==> config.mk <==
export PLATFORM = ihp-sg13g2
export DESIGN_NAME = ov7670_tx
export DESIGN_NICKNAME = d
export VERILOG_FILES = /design/src/rtl/ov7670_pkg.sv /design/src/rtl/ov7670_line_timer.sv /design/src/rtl/ov7670_tx.sv
export SDC_FILE = /design/constraint.sdc
export NUM_CORES = 1
export LEC_CHECK = 0
export BUFFER_PORTS_ARGS = -buffer_cell sg13g2_buf_2
export CORE_MARGIN = 20
export CORE_UTILIZATION = 61
export DETAILED_ROUTE_END_ITERATION = 12
export GPL_ROUTABILITY_DRIVEN = 0
export GPL_TIMING_DRIVEN = 0
export HOLD_SLACK_MARGIN = 0.15
export PLACE_DENSITY = 0.87
export SYNTH_ARGS = -nofsm -noshare
export SYNTH_HDL_FRONTEND = slang
export SYNTH_SLANG_ARGS = --single-unit
==> constraint.sdc <==
create_clock -name i_clk -period 2.3 [get_ports i_clk]
set_clock_uncertainty 0.2 [all_clocks]
set_input_delay 0.345 -clock i_clk [delete_from_list [all_inputs] [get_ports i_clk]]
set_output_delay 0.345 -clock i_clk [all_outputs]
set_load 0.05 [all_outputs]
==> src/rtl/ov7670_pkg.sv <==
// Shared definitions for the OV7670 DVP source emulator and its capture path:
// FSM state encoding, default VGA timing constants and RGB444 byte packing.
package ov7670_pkg;

    typedef enum logic [2:0] {
        IDLE   = 3'd0,
        VSYNC  = 3'd1,
        VBP    = 3'd2,
        ACTIVE = 3'd3,
        VFP    = 3'd4
    } state_e;

    localparam int DEF_DW        = 12;
    localparam int DEF_RL        = 640;
    localparam int DEF_ROW       = 480;
    localparam int DEF_HBLANK    = 288;
    localparam int DEF_VS_LINES  = 3;
    localparam int DEF_VBP_LINES = 17;
    localparam int DEF_VFP_LINES = 10;

    function automatic int max_int(input int a, input int b);
        return (a > b) ? a : b;
    endfunction

    // RGB444 pixel -> {byte0, byte1}; byte0 carries red in its low nibble.
    function automatic logic [15:0] rgb444_pack(input logic [11:0] pix);
        return {4'h0, pix[11:8], pix[7:0]};
    endfunction

    // {byte0, byte1} -> RGB444 pixel; the upper nibble of byte0 is ignored.
    function automatic logic [11:0] rgb444_unpack(input logic [7:0] b0, input logic [7:0] b1);
        return {b0[3:0], b1};
    endfunction

endpackage

==> src/rtl/ov7670_line_timer.sv <==
// Horizontal byte-slot counter for the DVP source. Counts 0..L-1 while the
// frame generator runs and decodes the slot classes the data path needs.
module ov7670_line_timer #(
    parameter int RL     = 640,
    parameter int HBLANK = 288
) (
    input  logic i_clk,
    input  logic i_rst,
    input  logic i_run,
    output logic o_line_start,
    output logic o_line_end,
    output logic o_href_win,
    output logic o_even_slot,
    output logic o_odd_slot
);

    localparam int L  = 2 * RL + HBLANK;
    localparam int HW = (L > 2) ? $clog2(L) : 1;
    localparam logic [HW-1:0] LAST_SLOT = HW'(L - 1);
    localparam logic [HW:0]   ACT_SLOTS = (HW + 1)'(2 * RL);

    logic [HW-1:0] hcnt_q, hcnt_d;

    // Slot decode: first 2*RL slots of each line are the href window.
    always_comb begin
        o_line_start = (hcnt_q == '0);
        o_line_end   = (hcnt_q == LAST_SLOT);
        o_href_win   = ({1'b0, hcnt_q} < ACT_SLOTS);
        o_even_slot  = o_href_win && !hcnt_q[0];
        o_odd_slot   = o_href_win && hcnt_q[0];
    end

    // Next slot: advance while running, wrap at line end, park at 0 otherwise.
    always_comb begin
        hcnt_d = '0;
        if (i_run && !o_line_end) begin
            hcnt_d = hcnt_q + 1'b1;
        end
    end

    // Slot counter register.
    always_ff @(posedge i_clk or posedge i_rst) begin
        if (i_rst) begin
            hcnt_q <= '0;
        end else begin
            hcnt_q <= hcnt_d;
        end
    end

endmodule

==> src/rtl/ov7670_tx.sv <==
// OV7670 video-source emulator: takes RGB444 pixels and drives a free-running
// DVP byte stream with VGA-style VSYNC/HREF framing.
//
// Pixel handshake: a pixel transfers in a cycle where o_data_ready and
// i_data_valid are both high. o_data_ready is combinational and never waits
// on i_data_valid; it is high only in the cycle before each even href slot.
// If i_data_valid is low in such a cycle the slot is filled with 12'h000 and
// o_underrun latches; the stream never stalls.
//
// All framing outputs are registered from the current state/slot, so the
// output timeline trails the internal slot timeline by exactly one cycle.
module ov7670_tx
    import ov7670_pkg::*;
#(
    parameter int DW        = 12,
    parameter int RL        = 640,
    parameter int ROW       = 480,
    parameter int HBLANK    = 288,
    parameter int VS_LINES  = 3,
    parameter int VBP_LINES = 17,
    parameter int VFP_LINES = 10
) (
    input  logic          i_clk,
    input  logic          i_rst,
    input  logic          i_en,
    input  logic          i_data_valid,
    input  logic [DW-1:0] i_data,
    output logic          o_data_ready,
    output logic [7:0]    o_pix_byte,
    output logic          o_vsync,
    output logic          o_href,
    output logic          o_frame_done,
    output logic          o_underrun,
    output state_e        o_dbg_state
);

    generate
        if (DW != 12) begin : g_dw_check
            $error("ov7670_tx: DW must be 12 (RGB444)");
        end
    endgenerate

    localparam int MAXL = max_int(max_int(ROW, VS_LINES), max_int(VBP_LINES, VFP_LINES));
    localparam int LNW  = (MAXL > 1) ? $clog2(MAXL) : 1;

    state_e           state_q, state_d;
    logic [LNW-1:0]   line_q, line_d;
    logic [LNW-1:0]   line_last;
    logic             last_line;

    logic             line_start, line_end, href_win, even_slot, odd_slot;
    logic             in_active;

    logic [7:0]       pix_byte_q, pix_byte_d;
    logic [7:0]       low_q, low_d;
    logic             vsync_q, vsync_d;
    logic             href_q, href_d;
    logic             frame_done_q, frame_done_d;
    logic             underrun_q, underrun_d;
    logic [11:0]      pix_in;
    logic [15:0]      pix_pair;

    ov7670_line_timer #(
        .RL     (RL),
        .HBLANK (HBLANK)
    ) u_line_timer (
        .i_clk        (i_clk),
        .i_rst        (i_rst),
        .i_run        (state_q != IDLE),
        .o_line_start (line_start),
        .o_line_end   (line_end),
        .o_href_win   (href_win),
        .o_even_slot  (even_slot),
        .o_odd_slot   (odd_slot)
    );

    // Number of the final line of the current state.
    always_comb begin
        line_last = '0;
        case (state_q)
            VSYNC:   line_last = LNW'(VS_LINES - 1);
            VBP:     line_last = LNW'(VBP_LINES - 1);
            ACTIVE:  line_last = LNW'(ROW - 1);
            VFP:     line_last = LNW'(VFP_LINES - 1);
            default: line_last = '0;
        endcase
        last_line = (line_q == line_last);
    end

    // Frame FSM: states advance on the last slot of their last line.
    always_comb begin
        state_d = state_q;
        line_d  = line_q;
        case (state_q)
            IDLE: begin
                line_d = '0;
                if (i_en) begin
                    state_d = VSYNC;
                end
            end
            default: begin
                if (line_end) begin
                    if (last_line) begin
                        line_d = '0;
                        case (state_q)
                            VSYNC:   state_d = VBP;
                            VBP:     state_d = ACTIVE;
                            ACTIVE:  state_d = VFP;
                            VFP:     state_d = i_en ? VSYNC : IDLE;
                            default: state_d = IDLE;
                        endcase
                    end else begin
                        line_d = line_q + 1'b1;
                    end
                end
            end
        endcase
    end

    // FSM state and line counter registers.
    always_ff @(posedge i_clk or posedge i_rst) begin
        if (i_rst) begin
            state_q <= IDLE;
            line_q  <= '0;
        end else begin
            state_q <= state_d;
            line_q  <= line_d;
        end
    end

    // Pixel request: one per even href slot, suppressed while reset is held.
    always_comb begin
        in_active    = (state_q == ACTIVE);
        o_data_ready = !i_rst && in_active && even_slot;
        pix_in       = (o_data_ready && i_data_valid) ? i_data : 12'h000;
        pix_pair     = rgb444_pack(pix_in);
    end

    // Output next-values: byte0 on the accepted slot, byte1 held for the odd slot.
    always_comb begin
        pix_byte_d   = 8'h00;
        low_d        = low_q;
        vsync_d      = (state_q == VSYNC);
        href_d       = in_active && href_win;
        frame_done_d = (state_q == VFP) && line_end && last_line;
        underrun_d   = underrun_q;
        if (o_data_ready) begin
            pix_byte_d = pix_pair[15:8];
            low_d      = pix_pair[7:0];
        end else if (in_active && odd_slot) begin
            pix_byte_d = low_q;
        end
        // First VSYNC slot clears the flag so it rises together with o_vsync.
        if ((state_q == VSYNC) && line_start && (line_q == '0)) begin
            underrun_d = 1'b0;
        end
        if (o_data_ready && !i_data_valid) begin
            underrun_d = 1'b1;
        end
    end

    // Registered DVP outputs.
    always_ff @(posedge i_clk or posedge i_rst) begin
        if (i_rst) begin
            pix_byte_q   <= 8'h00;
            low_q        <= 8'h00;
            vsync_q      <= 1'b0;
            href_q       <= 1'b0;
            frame_done_q <= 1'b0;
            underrun_q   <= 1'b0;
        end else begin
            pix_byte_q   <= pix_byte_d;
            low_q        <= low_d;
            vsync_q      <= vsync_d;
            href_q       <= href_d;
            frame_done_q <= frame_done_d;
            underrun_q   <= underrun_d;
        end
    end

    assign o_pix_byte   = pix_byte_q;
    assign o_vsync      = vsync_q;
    assign o_href       = href_q;
    assign o_frame_done = frame_done_q;
    assign o_underrun   = underrun_q;
    assign o_dbg_state  = state_q;

endmodule

==> ihp-sg13g2_excerpts/config.mk <==
# Some lines of ihp-sg13g2/config.mk
# The design's config.mk overrides what is set with ?=.
export DONT_USE_CELLS += \
sg13g2_lgcp_1 \
sg13g2_sighold \
sg13g2_slgcp_1 \
sg13g2_dfrbp_2
export CORE_MARGIN ?= 17.5
export PLACE_DENSITY ?= 0.65
export MIN_ROUTING_LAYER    ?= Metal2
export MAX_ROUTING_LAYER    ?= Metal5
==> ihp-sg13g2_excerpts/tech.lef <==
# Some lines of ihp-sg13g2/lef/sg13g2_tech.lef
LAYER Metal2
  TYPE ROUTING ;
  DIRECTION VERTICAL ;
  PITCH 0.48 ;
  WIDTH 0.20 ;
END Metal2
LAYER Metal3
  TYPE ROUTING ;
  DIRECTION HORIZONTAL ;
  PITCH 0.42 ;
  WIDTH 0.20 ;
END Metal3
LAYER Metal4
  TYPE ROUTING ;
  DIRECTION VERTICAL ;
  PITCH 0.48 ;
  WIDTH 0.20 ;
END Metal4
LAYER Metal5
  TYPE ROUTING ;
  DIRECTION HORIZONTAL ;
  PITCH 0.42 ;
  WIDTH 0.20 ;
END Metal5
# Some lines of ihp-sg13g2/lef/sg13g2_stdcell.lef
SITE CoreSite
  CLASS CORE ;
  SIZE 0.48 BY 3.78 ;
END CoreSite
==> ihp-sg13g2_excerpts/setRC.tcl <==
# Some lines of ihp-sg13g2/setRC.tcl
# Resistance in kohm and capacitance in pF, per um of wire. Final timing uses extracted values instead.
set_layer_rc -layer Metal2 -resistance 2.53519E-03 -capacitance 1.69121E-04
set_layer_rc -layer Metal3 -resistance 1.54329E-03 -capacitance 1.82832E-04
set_layer_rc -layer Metal4 -resistance 6.31424E-04 -capacitance 1.66454E-04
set_layer_rc -layer Metal5 -resistance 6.84051E-04 -capacitance 8.57431E-05
set_wire_rc -signal -resistance 2.07259E-03 -capacitance 1.73072E-04
set_wire_rc -clock -resistance 2.48603E-03 -capacitance 1.44812E-04
==> ihp-sg13g2_excerpts/cells.lib <==
/* Parts of the Liberty data used for synthesis and timing (excerpt, values as in the source).
   Cells: for some kinds of gate, the type with the most instances after synthesis of the first run.
   It also covers part of the worst setup path after layout of the first run. Delay tables are given
   for some arcs of that path, cut to the rows and columns near its slews and loads. Of an arc's
   conditions, only those that set its delay on the path are kept. Further tables are examples, with
   their first few index points only. Other cells, attributes and tables are omitted. */
/* ihp-sg13g2/lib/sg13g2_stdcell_typ_1p20V_25C.lib */
library (sg13g2_stdcell_typ_1p20V_25C) {
  delay_model : table_lookup;
  capacitive_load_unit (1,pf);
  leakage_power_unit : "1pW";
  time_unit : "1ns";
  voltage_unit : "1V";
  input_threshold_pct_fall : 50;
  input_threshold_pct_rise : 50;
  nom_temperature : 25;
  nom_voltage : 1.2;
  output_threshold_pct_fall : 50;
  output_threshold_pct_rise : 50;
  slew_lower_threshold_pct_fall : 20;
  slew_lower_threshold_pct_rise : 20;
  slew_upper_threshold_pct_fall : 80;
  slew_upper_threshold_pct_rise : 80;
  operating_conditions (sg13g2_stdcell_typ_1p20V_25C) {
    process : 1;
    temperature : 25;
    voltage : 1.2;
  }
  power_lut_template (POWER_7x7ds1) {
    variable_1 : input_transition_time;
    variable_2 : total_output_net_capacitance;
  }
  lu_table_template (TIMING_DELAY_7x7ds1) {
    variable_1 : input_net_transition;
    variable_2 : total_output_net_capacitance;
  }
  power_lut_template (passive_POWER_7x1ds1) {
    variable_1 : input_transition_time;
  }
  cell (sg13g2_a21oi_2) {
    area : 14.5152;
    pin (Y) {
      direction : "output";
      function : "!((A1*A2)+B1)";
      max_capacitance : 0.6;
      timing () {
        related_pin : "B1";
        timing_sense : negative_unate;
        timing_type : combinational;
        when : "(A1 * !A2)";
        cell_rise (TIMING_DELAY_7x7ds1) {
          index_1 ("0.174, 0.3294, 0.6408");
          index_2 ("0.001, 0.0468");
          values ( \
            "0.0811689, 0.246335", \
            "0.101726, 0.305888", \
            "0.129708, 0.396979" \
          );
        }
      }
    }
    pin (A1) {
      direction : "input";
      capacitance : 0.00581304;
    }
    pin (A2) {
      direction : "input";
      capacitance : 0.00608028;
    }
    pin (B1) {
      direction : "input";
      capacitance : 0.00564011;
    }
  }
  cell (sg13g2_buf_1) {
    area : 7.2576;
    pin (X) {
      direction : "output";
      function : "A";
      max_capacitance : 0.3;
      timing () {
        related_pin : "A";
        timing_sense : positive_unate;
        timing_type : combinational;
        cell_fall (TIMING_DELAY_7x7ds1) {
          index_1 ("0.0186, 0.0966, 0.174");
          index_2 ("0.001, 0.0234, 0.039, 0.0648");
          values ( \
            "0.0526983, 0.107891, 0.142774, 0.200168", \
            "0.0854813, 0.142136, 0.177085, 0.234525", \
            "0.105421, 0.163464, 0.198522, 0.256115" \
          );
        }
      }
    }
    pin (A) {
      direction : "input";
      capacitance : 0.00226339;
    }
  }
  cell (sg13g2_dfrbpq_1) {
    area : 48.9888;
    cell_leakage_power : 510.516;
    pin (Q) {
      direction : "output";
      function : "IQ";
      max_capacitance : 0.3;
      timing () {
        related_pin : "CLK";
        timing_sense : non_unate;
        timing_type : rising_edge;
        cell_fall (TIMING_DELAY_7x7ds1) {
          index_1 ("0.0186, 0.0966");
          index_2 ("0.001, 0.0234");
          values ( \
            "0.154285, 0.209118", \
            "0.191894, 0.246853" \
          );
        }
      }
    }
    pin (CLK) {
      direction : "input";
      capacitance : 0.00276968;
      internal_power () {
        rise_power (passive_POWER_7x1ds1) {
          index_1 ("0.0186, 0.0966");
          values ( \
            "0.0110468, 0.0106605" \
          );
        }
      }
    }
    pin (D) {
      direction : "input";
      capacitance : 0.00141962;
    }
    pin (RESET_B) {
      direction : "input";
      capacitance : 0.00508666;
    }
    ff (IQ,IQN) {
      clear : "RESET_B'";
      clocked_on : "CLK";
      next_state : "D";
    }
  }
  cell (sg13g2_dlygate4sd3_1) {
    area : 16.3296;
    pin (X) {
      direction : "output";
      function : "A";
      max_capacitance : 0.3;
      timing () {
        related_pin : "A";
        timing_sense : positive_unate;
        timing_type : combinational;
        cell_fall (TIMING_DELAY_7x7ds1) {
          index_1 ("0.0186, 0.0966, 0.174");
          index_2 ("0.001, 0.0234, 0.039");
          values ( \
            "0.35893, 0.437052, 0.476526", \
            "0.402075, 0.480173, 0.51913", \
            "0.438218, 0.516379, 0.555918" \
          );
        }
      }
    }
    pin (A) {
      direction : "input";
      capacitance : 0.00150175;
    }
  }
  cell (sg13g2_nand2_1) {
    area : 7.2576;
    cell_leakage_power : 81.2456;
    pin (Y) {
      direction : "output";
      function : "!(A*B)";
      max_capacitance : 0.3;
      internal_power () {
        related_pin : "B";
        rise_power (POWER_7x7ds1) {
          index_1 ("0.0186, 0.0966");
          index_2 ("0.001, 0.0234, 0.039");
          values ( \
            "0.00191815, 0.00206323, 0.00203896", \
            "0.00176814, 0.00192937, 0.00193448" \
          );
        }
      }
    }
    pin (A) {
      direction : "input";
      capacitance : 0.00288593;
    }
    pin (B) {
      direction : "input";
      capacitance : 0.00297812;
    }
  }
  cell (sg13g2_nand2_2) {
    area : 10.8864;
    pin (Y) {
      direction : "output";
      function : "!(A*B)";
      max_capacitance : 0.6;
      timing () {
        related_pin : "A";
        timing_sense : negative_unate;
        timing_type : combinational;
        cell_fall (TIMING_DELAY_7x7ds1) {
          index_1 ("0.0966, 0.174");
          index_2 ("0.001, 0.0468");
          values ( \
            "0.0486642, 0.169885", \
            "0.0604594, 0.205843" \
          );
        }
      }
    }
    pin (A) {
      direction : "input";
      capacitance : 0.00559162;
    }
    pin (B) {
      direction : "input";
      capacitance : 0.00571313;
    }
  }
  cell (sg13g2_nand3b_1) {
    area : 12.7008;
    pin (Y) {
      direction : "output";
      function : "!(!A_N*B*C)";
      max_capacitance : 0.3;
      timing () {
        related_pin : "A_N";
        timing_sense : positive_unate;
        timing_type : combinational;
        cell_fall (TIMING_DELAY_7x7ds1) {
          index_1 ("0.0966, 0.174");
          index_2 ("0.001, 0.0234, 0.039");
          values ( \
            "0.107709, 0.245637, 0.339225", \
            "0.127132, 0.265134, 0.35891" \
          );
        }
      }
    }
    pin (A_N) {
      direction : "input";
      capacitance : 0.00222256;
    }
    pin (B) {
      direction : "input";
      capacitance : 0.00297309;
    }
    pin (C) {
      direction : "input";
      capacitance : 0.00298984;
    }
  }
  cell (sg13g2_nor2_1) {
    area : 7.2576;
    cell_leakage_power : 82.9235;
    pin (Y) {
      direction : "output";
      function : "!(A+B)";
      max_capacitance : 0.3;
    }
    pin (A) {
      direction : "input";
      capacitance : 0.00304068;
    }
    pin (B) {
      direction : "input";
      capacitance : 0.00291906;
    }
  }
  cell (sg13g2_o21ai_1) {
    area : 9.072;
    cell_leakage_power : 126.64;
    pin (Y) {
      direction : "output";
      function : "!((A1+A2)*B1)";
      max_capacitance : 0.3;
      timing () {
        related_pin : "B1";
        timing_sense : negative_unate;
        timing_type : combinational;
        when : "(!A1 * A2)";
        cell_fall (TIMING_DELAY_7x7ds1) {
          index_1 ("0.0186, 0.0966, 0.174");
          index_2 ("0.001, 0.0234");
          values ( \
            "0.0305325, 0.125421", \
            "0.0513187, 0.164905", \
            "0.0623565, 0.198658" \
          );
        }
      }
    }
    pin (A1) {
      direction : "input";
      capacitance : 0.00337155;
    }
    pin (A2) {
      direction : "input";
      capacitance : 0.0033406;
    }
    pin (B1) {
      direction : "input";
      capacitance : 0.00320963;
    }
  }
}
# Word-level counts from Yosys, hierarchy flattened
# Cells that the tools add are included.
# W data, S select, Z words.
[totals] output_inout_bits=16 elab_cells=60 register_bits=43 inputBits=16
[classes] n_reduce_logical=25 n_mux=16 eq_ne=7 add_sub_neg=2 n_lt_le_gt_ge=1
[op_table] op="$pmux W9 S4" n=1
[op_table] op="$mux W9" n=3
[op_table] op="$mux W8" n=2
[op_table] op="$logic_and A1 B1 Y1" n=13
[op_table] op="$mux W12" n=1
[op_table] op="$mux W3" n=4
[op_table] op="$pmux W3 S4" n=1
[op_table] op="$add A11 B1 Y11 const B" n=1
[op_table] op="$eq A11 B11 Y1 const B" n=1
[op_table] op="$logic_not A11 Y1" n=1
[op_table] op="$lt A11 B11 Y1 const B" n=1
[op_table] op="$mux W11" n=1
[op_table] op="$add A9 B1 Y9 const B" n=1
[op_table] op="$eq A9 B9 Y1" n=1
[op_table] op="$logic_not A9 Y1" n=1
[op_table] op="$eq A3 B2 Y1 const B" n=2
[op_table] op="$reduce_bool A2 Y1" n=3
[op_table] op="$logic_not A1 Y1" n=4
[op_table] op="$eq A3 B1 Y1 const B" n=1
[op_table] op="$eq A3 B3 Y1 const B" n=1
[op_table] op="$logic_not A3 Y1" n=1
[op_table] op="$mux W1" n=3
[op_table] op="$reduce_and A3 Y1" n=1
[op_table] op="$reduce_bool A3 Y1" n=1
[op_table] op="$ne A2 B2 Y1 const B" n=1

# Logic depth before layout (Yosys ltp)
# Gate-level depths: netlist of the first run.
[depth] ltp_word=6 mapped_depth=7 mapped_depth_nobuf=6

# Modules after synthesis
# From an unflattened synthesis of the first run, not the netlist that was laid out.
[unflattened] hier_cells=223 area_unflattened_um2=3886.2
[by_module_without_submodules] mod="ov7670_tx" cells_each=165 area_each_um2=2852.0 instances=1 seq_area_each_um2=1567.6
[by_module_without_submodules] mod="ov7670_line_timer" cells_each=58 area_each_um2=1034.2 instances=1 seq_area_each_um2=538.9

# Worst setup path before layout of the first run
# OpenSTA, ideal clock, no wires.
[synth_timing] path_type="register to register" startpoint="register state_q[0], in the netlist o_dbg_state[0]" endpoint="register pix_byte_q[0], in the netlist o_pix_byte[0]" setup_time_ns=0.130 t_required_ns=1.970 slack_ns=0.674 path_buffers=0 path_stages_with_launch=7 t_arrival_ns=1.296 synth_period_minus_slack_ns=1.626 cell_sequence="dfrbpq_1 nand3b_1 a21oi_1 nand2_2 inv_1 nand2_1 o21ai_1"
[synth_between] elab_chain_len=6 word_cells_on_any_way=8 classes_between="1 x eq/ne; 3 x mux; 4 x reduce/logical"
[synth_lines] item="start, declared" line="ov7670_tx.sv:46" rtl="state_e state_q, state_d;"
[synth_lines] item="start signal, assigned" line="ov7670_tx.sv:126" rtl="state_q <= state_d;"
[synth_lines] item="$eq A3 B2 Y1 (*)" line="ov7670_tx.sv:133" rtl="in_active = (state_q == ACTIVE);"
[synth_lines] item="$logic_and A1 B1 Y1 (*) (2 in a row)" line="ov7670_tx.sv:134" rtl="o_data_ready = !i_rst && in_active && even_slot;"
[synth_lines] item="net o_data_ready" line="ov7670_tx.sv:28" rtl="output logic o_data_ready,"
[synth_lines] item="$logic_and A1 B1 Y1" line="ov7670_tx.sv:135" rtl="pix_in = (o_data_ready && i_data_valid) ? i_data : 12'h000;"
[synth_lines] item="$mux W12" line="ov7670_tx.sv:135"
[synth_lines] item="$mux W8 (*)" line="ov7670_tx.sv:147" rtl="if (o_data_ready) begin"
[synth_lines] item="net pix_byte_d[0]" line="ov7670_tx.sv:54" rtl="logic [7:0] pix_byte_q, pix_byte_d;"
[synth_lines] item="end signal, assigned" line="ov7670_tx.sv:172" rtl="pix_byte_q <= pix_byte_d;"
[synth_lines] item="end, declared" line="ov7670_tx.sv:54"
# The timed path passes the listed nets; every way through them passes the cells marked *.
# A chain may end at the register's enable or synchronous reset.

# Worst setup path in the final report of the first run
[layout_timing] startpoint="register state_q[2], in the netlist o_dbg_state[2]" endpoint="register low_q[0]"
[layout_between] elab_chain_len=5
[layout_lines] item="$eq A3 B2 Y1 (*)" line="ov7670_tx.sv:133"
[layout_lines] item="$logic_and A1 B1 Y1 (*) (2 in a row)" line="ov7670_tx.sv:134"
[layout_lines] item="$logic_and A1 B1 Y1" line="ov7670_tx.sv:135"
[layout_lines] item="$mux W12" line="ov7670_tx.sv:135"
[layout_lines] item="end signal, assigned" line="ov7670_tx.sv:173" rtl="low_q <= low_d;"
[layout_lines] item="end, declared" line="ov7670_tx.sv:55" rtl="logic [7:0] low_q, low_d;"
# Mark *: on every way between the ends. The rest lies on a longest branch, timed or not.

# The excerpt's cells in the synthesized netlist of the first run
[synth_cells_by_type] lib_cell="dfrbpq_1" n=43 area_um2=2106.5
[synth_cells_by_type] lib_cell="nand2_1" n=30 area_um2=217.7
[synth_cells_by_type] lib_cell="nor2_1" n=21 area_um2=152.4
[synth_cells_by_type] lib_cell="o21ai_1" n=19 area_um2=172.4
[synth_cells_by_type] lib_cell="nand3b_1" n=3 area_um2=38.1
[synth_cells_by_type] lib_cell="buf_1" n=3 area_um2=21.8
[synth_cells_by_type] lib_cell="a21oi_2" n=1 area_um2=14.5
[synth_cells_by_type] lib_cell="nand2_2" n=1 area_um2=10.9
[synth_cells_by_type] lib_cell="other types (27)" n=93 area_um2=1026.9
[synth_cells_by_type] lib_cell="total" n=214 area_um2=3761.2

# Slew, load and delay along the final worst setup path of the first run
# With extracted wires. A load is pins plus wire; the timer also models wire resistance, so a delay can differ from the table's value at that load.
[layout_launch] path_type="register to register" launch_clock_arrival_ns=0.2224
[layout_path_arcs] lib_cell="dfrbpq_1" arc="CLK->Q" edge_in_out="rise->fall" input_wire_delay_ns=0.0000 input_slew_ns=0.0432 load_cap_pF=0.0085 arc_delay_ns=0.1846 t_out_ns=0.4070
[layout_path_arcs] lib_cell="buf_4" arc="A->X" edge_in_out="fall->fall" input_wire_delay_ns=0.0001 input_slew_ns=0.0350 load_cap_pF=0.0117 arc_delay_ns=0.0777 t_out_ns=0.4848
[layout_path_arcs] lib_cell="buf_1" arc="A->X" edge_in_out="fall->fall" input_wire_delay_ns=0.0001 input_slew_ns=0.0243 load_cap_pF=0.0408 arc_delay_ns=0.1492 t_out_ns=0.6340
[layout_path_arcs] lib_cell="nand3b_1" arc="A_N->Y" edge_in_out="fall->fall" input_wire_delay_ns=0.0004 input_slew_ns=0.1311 load_cap_pF=0.0231 arc_delay_ns=0.2521 t_out_ns=0.8865
[layout_path_arcs] lib_cell="a21oi_2" arc="B1->Y" edge_in_out="fall->rise" input_wire_delay_ns=0.0006 input_slew_ns=0.2211 load_cap_pF=0.0201 arc_delay_ns=0.1608 t_out_ns=1.0480
[layout_path_arcs] lib_cell="nand2_2" arc="A->Y" edge_in_out="rise->fall" input_wire_delay_ns=0.0004 input_slew_ns=0.1319 load_cap_pF=0.0113 arc_delay_ns=0.0836 t_out_ns=1.1320
[layout_path_arcs] lib_cell="buf_1" arc="A->X" edge_in_out="fall->fall" input_wire_delay_ns=0.0002 input_slew_ns=0.0617 load_cap_pF=0.0400 arc_delay_ns=0.1635 t_out_ns=1.2957
[layout_path_arcs] lib_cell="buf_1" arc="A->X" edge_in_out="fall->fall" input_wire_delay_ns=0.0005 input_slew_ns=0.1286 load_cap_pF=0.0140 arc_delay_ns=0.1268 t_out_ns=1.4230
[layout_path_arcs] lib_cell="buf_1" arc="A->X" edge_in_out="fall->fall" input_wire_delay_ns=0.0001 input_slew_ns=0.0538 load_cap_pF=0.0385 arc_delay_ns=0.1569 t_out_ns=1.5799
[layout_path_arcs] lib_cell="nand2_1" arc="B->Y" edge_in_out="fall->rise" input_wire_delay_ns=0.0001 input_slew_ns=0.1241 load_cap_pF=0.0054 arc_delay_ns=0.0743 t_out_ns=1.6544
[layout_path_arcs] lib_cell="o21ai_1" arc="B1->Y" edge_in_out="rise->fall" input_wire_delay_ns=0.0000 input_slew_ns=0.0536 load_cap_pF=0.0044 arc_delay_ns=0.0554 t_out_ns=1.7098
[layout_path_arcs] lib_cell="dlygate4sd3_1" arc="A->X" edge_in_out="fall->fall" input_wire_delay_ns=0.0000 input_slew_ns=0.0610 load_cap_pF=0.0051 arc_delay_ns=0.3967 t_out_ns=2.1065
[layout_capture] t_arrival_ns=2.1066 t_required_ns=2.2104 slack_ns=0.1038

==> flow_summary_export.csv, run 1 <==
group,metric,value,unit
status,outcome,"finished, final reports clean",
layout,nNetsFinal,311,
grt,antenna_found_initial,0,
timing,period_share,95.5,%
synthesis,yosysSeqAreaShare,56.0,%
timing,layout_min_cycle_time,2200,ps
place,hpwl,4.67,mm
timing,clock.fmax,455,MHz
routing,postRouteAntennaNets,0,
layout,syn_to_final_growth,25.3,%
layout,multi_input_area,0.00153,mm2
layout,drive_gt1_share,17.1,%
setup_path,crit_path_start_kind,"register",
setup_path,critPathMostFrequentCell,"buf_1",
setup_path,crit_start,"o_dbg_state[2]",
floorplan,tap-cell-count,0,
clocking,cts_root_buffer,"buf_4",
floorplan,core,0.00591,mm2
routing,via_per_inst,6.33,
routing,routed-via-count,1886,
clocking,cts_tree,"done",
setup_path,critical_path_required,2210,ps
synthesis,synth_cell_type_count,35,
clocking,cts_buffers,9,
synthesis,synthCells,214,
routing,wl_per_cell,26.8,um
setup_path,cp_max_fo,8,
grt,grt_pass1_wl,12.3,mm
run,maxCapViolCount,0,
timing,drv_fanout,0,
layout,fillers,182,
synthesis,yosysMostFrequentCell,"dfrbpq_1",
layout,finish.instance_area,0.00471,mm2
floorplan,fp.dieH,119,um
timing,worstMarginPinSlew,294,ps
grt,grt-ovfl-total,0,
grt,grtUsageTotal,8.04,%
synthesis,ys.flop_type,"dfrbpq_1",
timing,drv_slew,0,
synthesis,yosys.area.top_type,"dfrbpq_1",
setup_path,crit_chain,"buf_4 > buf_1 > nand3b_1 > a21oi_2 > nand2_2 > buf_1 > buf_1 > buf_1 > nand2_1 > o21ai_1 > dlygate4sd3_1",
floorplan,fp-row-count,20,
synthesis,synth.area.top_cells,"dfrbpq_1 56%, nand2_1 5.8%, o21ai_1 4.6%",
setup_path,critical-path-slowest-cell,"dlygate4sd3_1",
setup_path,crit_buf_inv,6,
floorplan,die_w,119,um
routing,drcViolationCount,0,
power_and_ir_drop,ir_drop,2.14,mV
synthesis,synth_common_cells,"43 x dfrbpq_1, 30 x nand2_1, 21 x nor2_1",
synthesis,syn-num-nets,230,
timing,relSlewSlack,88.3,%
setup_path,worstReg2RegStart,"o_dbg_state[2]",
worst_hold_path,hp-start,"u_line_timer.hcnt_q[3]",
grt,grt_pass1_vias,1833,
floorplan,fp.dieArea,0.0140,mm2
clocking,clock_sinks,43,
timing,rsz0062_at_grt,"no",
setup_path,cp.arrival,2110,ps
synthesis,ys_ff_latch,43,
grt,grt_max_degree,9,
routing,drt_iter0_drc,135,
power_and_ir_drop,p_per_area,289,mW/mm2
worst_hold_path,hold_path.class,"reg2reg",
place,dpl_cell_area,0.00413,mm2
timing,hold_violations,0,
clocking,htree_levels,3,
synthesis,yosysTopAreaCellShare,56.0,%
layout,regArea,0.00211,mm2
setup_path,critPathKind,"reg2reg",
clocking,clk_latency,230,ps
routing,totalWireLength,8.00,mm
floorplan,start_util,63.6,%
routing,dr.pass1.iters,4,
place,port-buffer-count,30,
clocking,clk_path_buf_depth,2,
setup_path,endpoint_kind,"register",
timing,tns,0,ps
setup_path,cpPeakStageDelay,400,ps
power_and_ir_drop,p_leak,120,nW
setup_path,crit_family,"buffers and inverters",
timing,setup_viol,0,
synthesis,synth_area,0.00376,mm2
synthesis,syn_area_per_cell,17.6,um2
layout,antenna_cells,0,
synthesis,synth_warnings,1,
clocking,clkTransAtPathRegs,50,ps
floorplan,ioPinCount,32,
power_and_ir_drop,power,1.36,mW
worst register-to-register path, delay by kind of cell, from the launching register on:
kind / cells / stage delay, ps
AOI/OAI and AO/OA: 2 / 220
buffers and inverters: 6 / 1080
DFF: 1 / 180
and+or+nand+nor: 3 / 400
through the flow:
stage | worst slack, ps | cells | utilization, % | hold WS (ps)
floorplan | 674 | 214 | - | 54.5
global placement | 500 | 244 | 68.2 | 58.0
detailed placement | 447 | 257 | 69.8 | 59.4
CTS | 102 | 296 | 79.4 | 156
global route | 0.494 | 298 | 79.7 | 159
finish | 104 | 298 | 79.7 | 157
cells by family after synthesis:
family | share of synthesized area (%)
muxes | 0.965
buffers and inverters | 3.43
DFF | 56.0
xor gates and xnor gates | 7.72
AOI/OAI and AO/OA | 5.50
and+or+nand+nor | 26.4
routing by layer:
layer,GRT usage (%),up-vias,routed length (um)
Metal2,22.0,883,4180
Metal3,11.1,89,3260
Metal1,-,910,-
Metal5,0,-,12
Metal4,0.582,4,543
sequential cells by signal, indices dropped and copies added, names as in the netlist:
signal	flops
u_line_timer.hcnt_q	11
line_q	9
low_q	8
o_pix_byte	8
o_dbg_state	3
o_frame_done	1
o_href	1
o_underrun	1
o_vsync	1
final timing paths:
check / slack, ps / depth (start not counted) / endpoint
worst max-delay path: 100 / 11 / low_q[0]
worst min-delay path: 160 / 2 / u_line_timer.hcnt_q[3]
worst max register to register: 100 / 11 / low_q[0]
worst min register to register: 160 / 2 / u_line_timer.hcnt_q[3]
max in group asynchronous: 1100 / 5 / o_dbg_state[2]
min in group asynchronous: 490 / 4 / o_underrun
report_power, final:
part | switching, mW | internal, mW | total [mW]
clock | 0.176 | 0.151 | 0.327
combinational | 0.0201 | 0.0195 | 0.0397
sequential | 0 | 0.995 | 0.995
total | 0.196 | 1.17 | 1.36
layout by cell type (no fill, tap or decap), drive strengths merged, types with 2 or more instances in the layout:
cell,Yosys,layout
dfrbpq,43,43
nor2b,5,5
buf,6,60
or2,2,2
dlygate4sd3,0,25
and4,2,2
nand3b,3,3
nand3,9,9
nor4,4,4
mux2,2,2
o21ai,19,19
nor2,22,22
xor2,11,11
xnor2,9,9
a21oi,2,2
nand2,31,31
and2,14,14
nor3,4,4
nand2b,4,4
inv,11,16
nand4,7,7
cell type report:
type,count,share of cell area (%)
clock inverter,5,0.577
sequential,43,44.7
buffer,6,1.46
clock buffer,9,2.77
inverter,11,1.27
multi-input combinational,154,32.5
timing repair buffer,70,16.7
what timing repair did:
item | 4_1_cts | 5_1_grt
endpoints found under the setup margin | 0 | 6
hold buffers | 25 | 0
setup buffers | 0 | 2
resized for setup | 0 | 1
endpoints found under the hold margin | 17 | 0
(Power assumes the default switching activity.)
==> inputs of run 2 (changes only) <==
Settings changed: BUFFER_PORTS_ARGS -buffer_cell sg13g2_buf_2 to -buffer_cell sg13g2_buf_1, GPL_TIMING_DRIVEN 0 to default.
==> run 2 against run 1 <==
  * Maximum frequency up 2.1%
  * Critical path depth down 4
  * Utilization down 1.1 points
  * Total power up 0.78%
  * Sequential share of layout area up 0.65 points
  * Die area unchanged
  * Critical path type unchanged
  * Critical endpoint is now o_pix_byte[0]
==> flow_summary_export.csv, run 2 (synthesized netlist as in run 1, its figures left out) <==
group,metric,value,unit
setup_path,critPathKind,"reg2reg",
floorplan,start_util,63.6,%
setup_path,cp.arrival,2060,ps
layout,fillers,205,
timing,worstMarginPinSlew,353,ps
layout,nNetsFinal,308,
routing,postRouteAntennaNets,0,
layout,final_common_cell,"dfrbpq_1",
place,hpwl,4.45,mm
layout,instances_no_fill,295,
grt,antenna_found_initial,0,
clocking,cts_tree,"done",
layout,drive_gt1_share,6.44,%
power_and_ir_drop,p_clk_share,24.4,%
setup_path,cp_max_fo,8,
grt,grt-ovfl-total,0,
grt,grt_max_degree,9,
power_and_ir_drop,p_leak,118,nW
status,outcome,"finished, final reports clean",
routing,totalWireLength,9.54,mm
floorplan,fp.dieH,119,um
clocking,clock_sinks,43,
power_and_ir_drop,pwr-share-comb,3.1,%
place,dp.cells,252,
grt,grt_pass1_wl,14.3,mm
routing,wl_per_cell,32.3,um
layout,largest_reg_flops,11,
timing,relSlewSlack,85.9,%
floorplan,tap-cell-count,0,
place,port-buffer-count,31,
clocking,cts_root_buffer,"buf_4",
timing,setup_viol,0,
layout,regMostFlops,"u_line_timer.hcnt_q",
clocking,htree_levels,3,
layout,syn_to_final_growth,23.5,%
routing,routed-via-count,2048,
run,maxCapViolCount,0,
power_and_ir_drop,switchingPower,0.206,mW
layout,antenna_cells,0,
setup_path,crit_path_start_kind,"register",
timing,period_share,93.6,%
floorplan,die_w,119,um
routing,drt_iter0_drc,199,
routing,dr.pass1.iters,4,
power_and_ir_drop,ir_drop,2.68,mV
layout,mostFrequentLayoutCells,"43 x dfrbpq_1, 42 x buf_1, 30 x nand2_1",
place,dpl_cell_area,0.00402,mm2
floorplan,fp-row-count,20,
power_and_ir_drop,power,1.37,mW
worst_hold_path,hold_path.class,"reg2reg",
power_and_ir_drop,seqPwrFrac,72.5,%
clocking,clk_latency,240,ps
floorplan,ioPinCount,32,
clocking,cts_resized,0,
clocking,clkTransAtPathRegs,50,ps
floorplan,fp.dieArea,0.0140,mm2
timing,layout_min_cycle_time,2150,ps
routing,drcViolationCount,0,
layout,reg_top3,"u_line_timer.hcnt_q x11, line_q x9",
timing,drv_slew,0,
timing,hold_slack,158,ps
timing,hold_violations,0,
layout,finish.instance_area,0.00465,mm2
power_and_ir_drop,p_sw_share,15.0,%
timing,clock.fmax,465,MHz
routing,via_per_inst,6.94,
setup_path,critical_path_required,2210,ps
grt,grtUsageTotal,9.69,%
clocking,clk_path_buf_depth,2,
setup_path,endpoint_kind,"register",
floorplan,core,0.00591,mm2
timing,rsz0062_at_grt,"no",
power_and_ir_drop,p_per_area,295,mW/mm2
timing,drv_fanout,0,
timing,worst_slack,148,ps
timing,tns,0,ps
grt,grt_pass1_vias,1920,
layout,final_util,78.6,%
place,post-place-ws,614,ps
power_and_ir_drop,intPower,1.17,mW
clocking,cts_buffers,9,
run 2: changes by cell type in the layout (fill, tap and decap cells not counted):
cell and change:
buf_8 -1, buf_2 -29, a21oi_2 -1, dlygate4sd3_1 +4
buf_1 +24, buf_4 -1, a21oi_1 +1
run 2: cell type report:
cell class	count	area (um2)	share of cell area, %
multi-input combinational	154	1530	32.8
sequential	43	2110	45.3
inverter	11	59.9	1.29
clock inverter	5	27.2	0.586
timing repair buffer	73	797	17.1
clock buffer	9	131	2.81
run 2: critical path, cell delays in order (launching register included):
cell           delay [ps]
dfrbpq_1              290
nand3b_1              290
a21oi_1               260
nand2_2               190
inv_1                  90
nand2_1               150
o21ai_1               130
dlygate4sd3_1         430
run 2: power by group through the flow:
stage | Clock (mW) | Combinational (mW) | Sequential [mW]
after floorplan | 0 | 0.0106 | 1.01
after global placement | 0 | 0.0221 | 1.01
after detailed placement | 0 | 0.0226 | 1.01
after CTS | 0.314 | 0.0379 | 0.996
after global routing | 0.362 | 0.0448 | 0.994
final | 0.335 | 0.0425 | 0.995
run 2: final timing paths:
kind / from / to / slack (ps) / cells past startpoint
min reg2reg: line_q[2] / line_q[2] / 160 / 2
max reg2reg: o_dbg_state[0] / o_pix_byte[0] / 150 / 7
min in group asynchronous: i_rst / o_pix_byte[6] / 210 / 2
min: line_q[2] / line_q[2] / 160 / 2
max in group asynchronous: i_rst / u_line_timer.hcnt_q[5] / 1080 / 5
max: o_dbg_state[0] / o_pix_byte[0] / 150 / 7
run 2: repair_timing:
| action | in CTS | in global routing |
|---|---|---|
| setup endpoints to repair | 0 | 0 |
| setup buffers | 0 | 0 |
| hold endpoints to repair | 17 | 0 |
| hold buffers | 29 | 0 |
run 2: layer usage:
metal	global-route usage [%]	up-vias	routed length (um)
Metal1	-	901	-
Metal2	26.6	968	4720
Metal3	12.4	173	3580
Metal4	2.02	6	1220
Metal5	0	-	20
==> inputs of run 3 (changes only) <==
Settings changed: CORE_UTILIZATION 61 to 50, PLACE_DENSITY 0.87 to 0.73.
==> run 3 against run 2 <==
  * Cell area rose by 0.12%
  * Global-route usage is 3.4 points lower
  * Via count is 15% lower
  * Sequential cell count is the same
  * Final cell count is the same
  * Die area is 14% higher
  * Sequential power about the same
  * Largest power group unchanged
==> flow_summary_export.csv, run 3 (synthesized netlist as in run 1, its figures left out) <==
group,metric,value,unit
routing,wl_metal4,222,um
timing,drv_slew,0,
timing,period_share,80.6,%
clocking,htree_levels,3,
setup_path,crit_chain,"nand3b_1 > a21oi_1 > nand2_2 > inv_1 > buf_1",
floorplan,fp-row-count,22,
floorplan,fp.dieArea,0.0161,mm2
setup_path,crit_family,"simple AND/OR/NAND/NOR gates",
timing,layout_min_cycle_time,1850,ps
timing,setup_viol,0,
grt,antenna_found_initial,0,
routing,wl_per_cell,23.3,um
routing,postRouteAntennaNets,0,
setup_path,cp_num_cells,5,
floorplan,tap-cell-count,0,
place,hpwl,4.43,mm
clocking,cts_tree,"done",
floorplan,core,0.00719,mm2
clocking,clk_latency,230,ps
setup_path,worstReg2RegStart,"o_dbg_state[0]",
setup_path,cpPeakStageDelay,280,ps
layout,syn_to_final_growth,23.7,%
routing,totalWireLength,6.86,mm
setup_path,endpoint_kind,"primary output",
setup_path,timing.rr.end,"o_pix_byte[3]",
routing,drcViolationCount,0,
routing,routed-via-count,1732,
routing,via_per_inst,5.87,
floorplan,fp.dieH,127,um
setup_path,crit_path_start_kind,"register",
place,dp.cells,251,
layout,antenna_cells,0,
layout,fillers,339,
setup_path,critical-path-slowest-cell,"dfrbpq_1",
grt,grt_max_degree,9,
setup_path,endpoint,"o_data_ready",
worst_hold_path,hp-start,"o_dbg_state[1]",
setup_path,rrSetupSlack,450,ps
clocking,cts_buffers,9,
layout,instances_no_fill,295,
routing,route.metal3.wl,2.95,mm
layout,drive_gt1_share,5.76,%
setup_path,crit_start,"o_dbg_state[0]",
timing,tns,0,ps
floorplan,die_w,127,um
power_and_ir_drop,ir_drop,3.39,mV
setup_path,cp.arrival,1310,ps
layout,nNetsFinal,308,
timing,rsz0062_at_grt,"no",
run,maxCapViolCount,0,
layout,regMostFlops,"u_line_timer.hcnt_q",
timing,worstMarginPinSlew,334,ps
layout,final_util,64.7,%
layout,largest_reg_flops,11,
place,dpl_cell_area,0.00400,mm2
setup_path,critPathKind,"reg2out",
power_and_ir_drop,p_leak,190,nW
timing,worst_slack,446,ps
clocking,postCtsSetupRepairBufs,0,
layout,mostFrequentLayoutCells,"43 x buf_1, 43 x dfrbpq_1, 30 x nand2_1, 30 x dlygate4sd3_1, 21 x nor2_1",
routing,metal2_length,3.69,mm
grt,grt_pass1_vias,1772,
setup_path,cp_max_fo,8,
clocking,cts_root_buffer,"buf_4",
power_and_ir_drop,p_per_area,291,mW/mm2
clocking,clock_sinks,43,
timing,hold_slack,143,ps
layout,reg_top3,"u_line_timer.hcnt_q x11, line_q x9",
floorplan,start_util,52.3,%
setup_path,critical_path_required,1750,ps
place,port-buffer-count,31,
timing,relSlewSlack,86.7,%
worst_hold_path,hold_path.class,"reg2reg",
clocking,clkTransAtPathRegs,50,ps
place,post-place-ws,632,ps
clocking,clk_path_buf_depth,2,
grt,grt_pass1_wl,11.3,mm
setup_path,crit_buf_inv,2,
grt,grtUsageTotal,6.31,%
timing,hold_violations,0,
grt,grt-ovfl-total,0,
timing,drv_fanout,0,
floorplan,ioPinCount,32,
routing,dr.pass1.iters,4,
timing,clock.fmax,539,MHz
routing,drt_iter0_drc,80,
layout,finish.instance_area,0.00465,mm2
setup_path,r2r_cells,7,
status,outcome,"finished, final reports clean",
power_and_ir_drop,power,1.36,mW
[run 3: worst min path at each step]
| stage | end | slack, ps | cells after the start |
|---|---|---|---|
| finish | o_dbg_state[1] | 140 | 2 |
| global route | o_dbg_state[0] | 150 | 3 |
| global placement | o_pix_byte[4] | 60 | 1 |
| floorplan | o_pix_byte[4] | 50 | 1 |
| CTS | o_dbg_state[1] | 150 | 2 |
| detailed placement | o_pix_byte[7] | 60 | 1 |
[run 3: what timing repair did]
item,4_1_cts,5_1_grt
hold buffers,30,0
endpoints found under the setup margin,0,0
hold endpoints to repair,17,0
resized for setup,0,0
[run 3: worst min-delay path: stages, from the launching register on]
cell	delay [ps]
dfrbpq_1	210
nand2_1	40
nand3_1	50
[run 3: report_power, final]
part / switching (mW) / internal, mW / total [mW]
combinational: 0.0185 / 0.0213 / 0.0399
sequential: 0 / 0.996 / 0.996
clock: 0.169 / 0.150 / 0.319
total: 0.187 / 1.17 / 1.36
[run 3: area by class of cell]
cell class                      instances  area (um2)  share of cell area [%]
Sequential cell                        43        2110                    45.3
Multi-Input combinational cell        154        1530                    32.8
Timing Repair Buffer                   73         802                    17.2
Clock buffer                            9         131                    2.81
Inverter                               11        59.9                    1.29
Clock inverter                          5        27.2                   0.585
[run 3: layer usage]
| metal | track usage (%) | vias to the layer above | share of wire (%) |
|---|---|---|---|
| Metal1 | - | 905 | - |
| Metal3 | 9.28 | 48 | 43 |
| Metal4 | 0 | 0 | 3.2 |
| Metal5 | 0 | - | 0 |
| Metal2 | 17.0 | 779 | 54 |
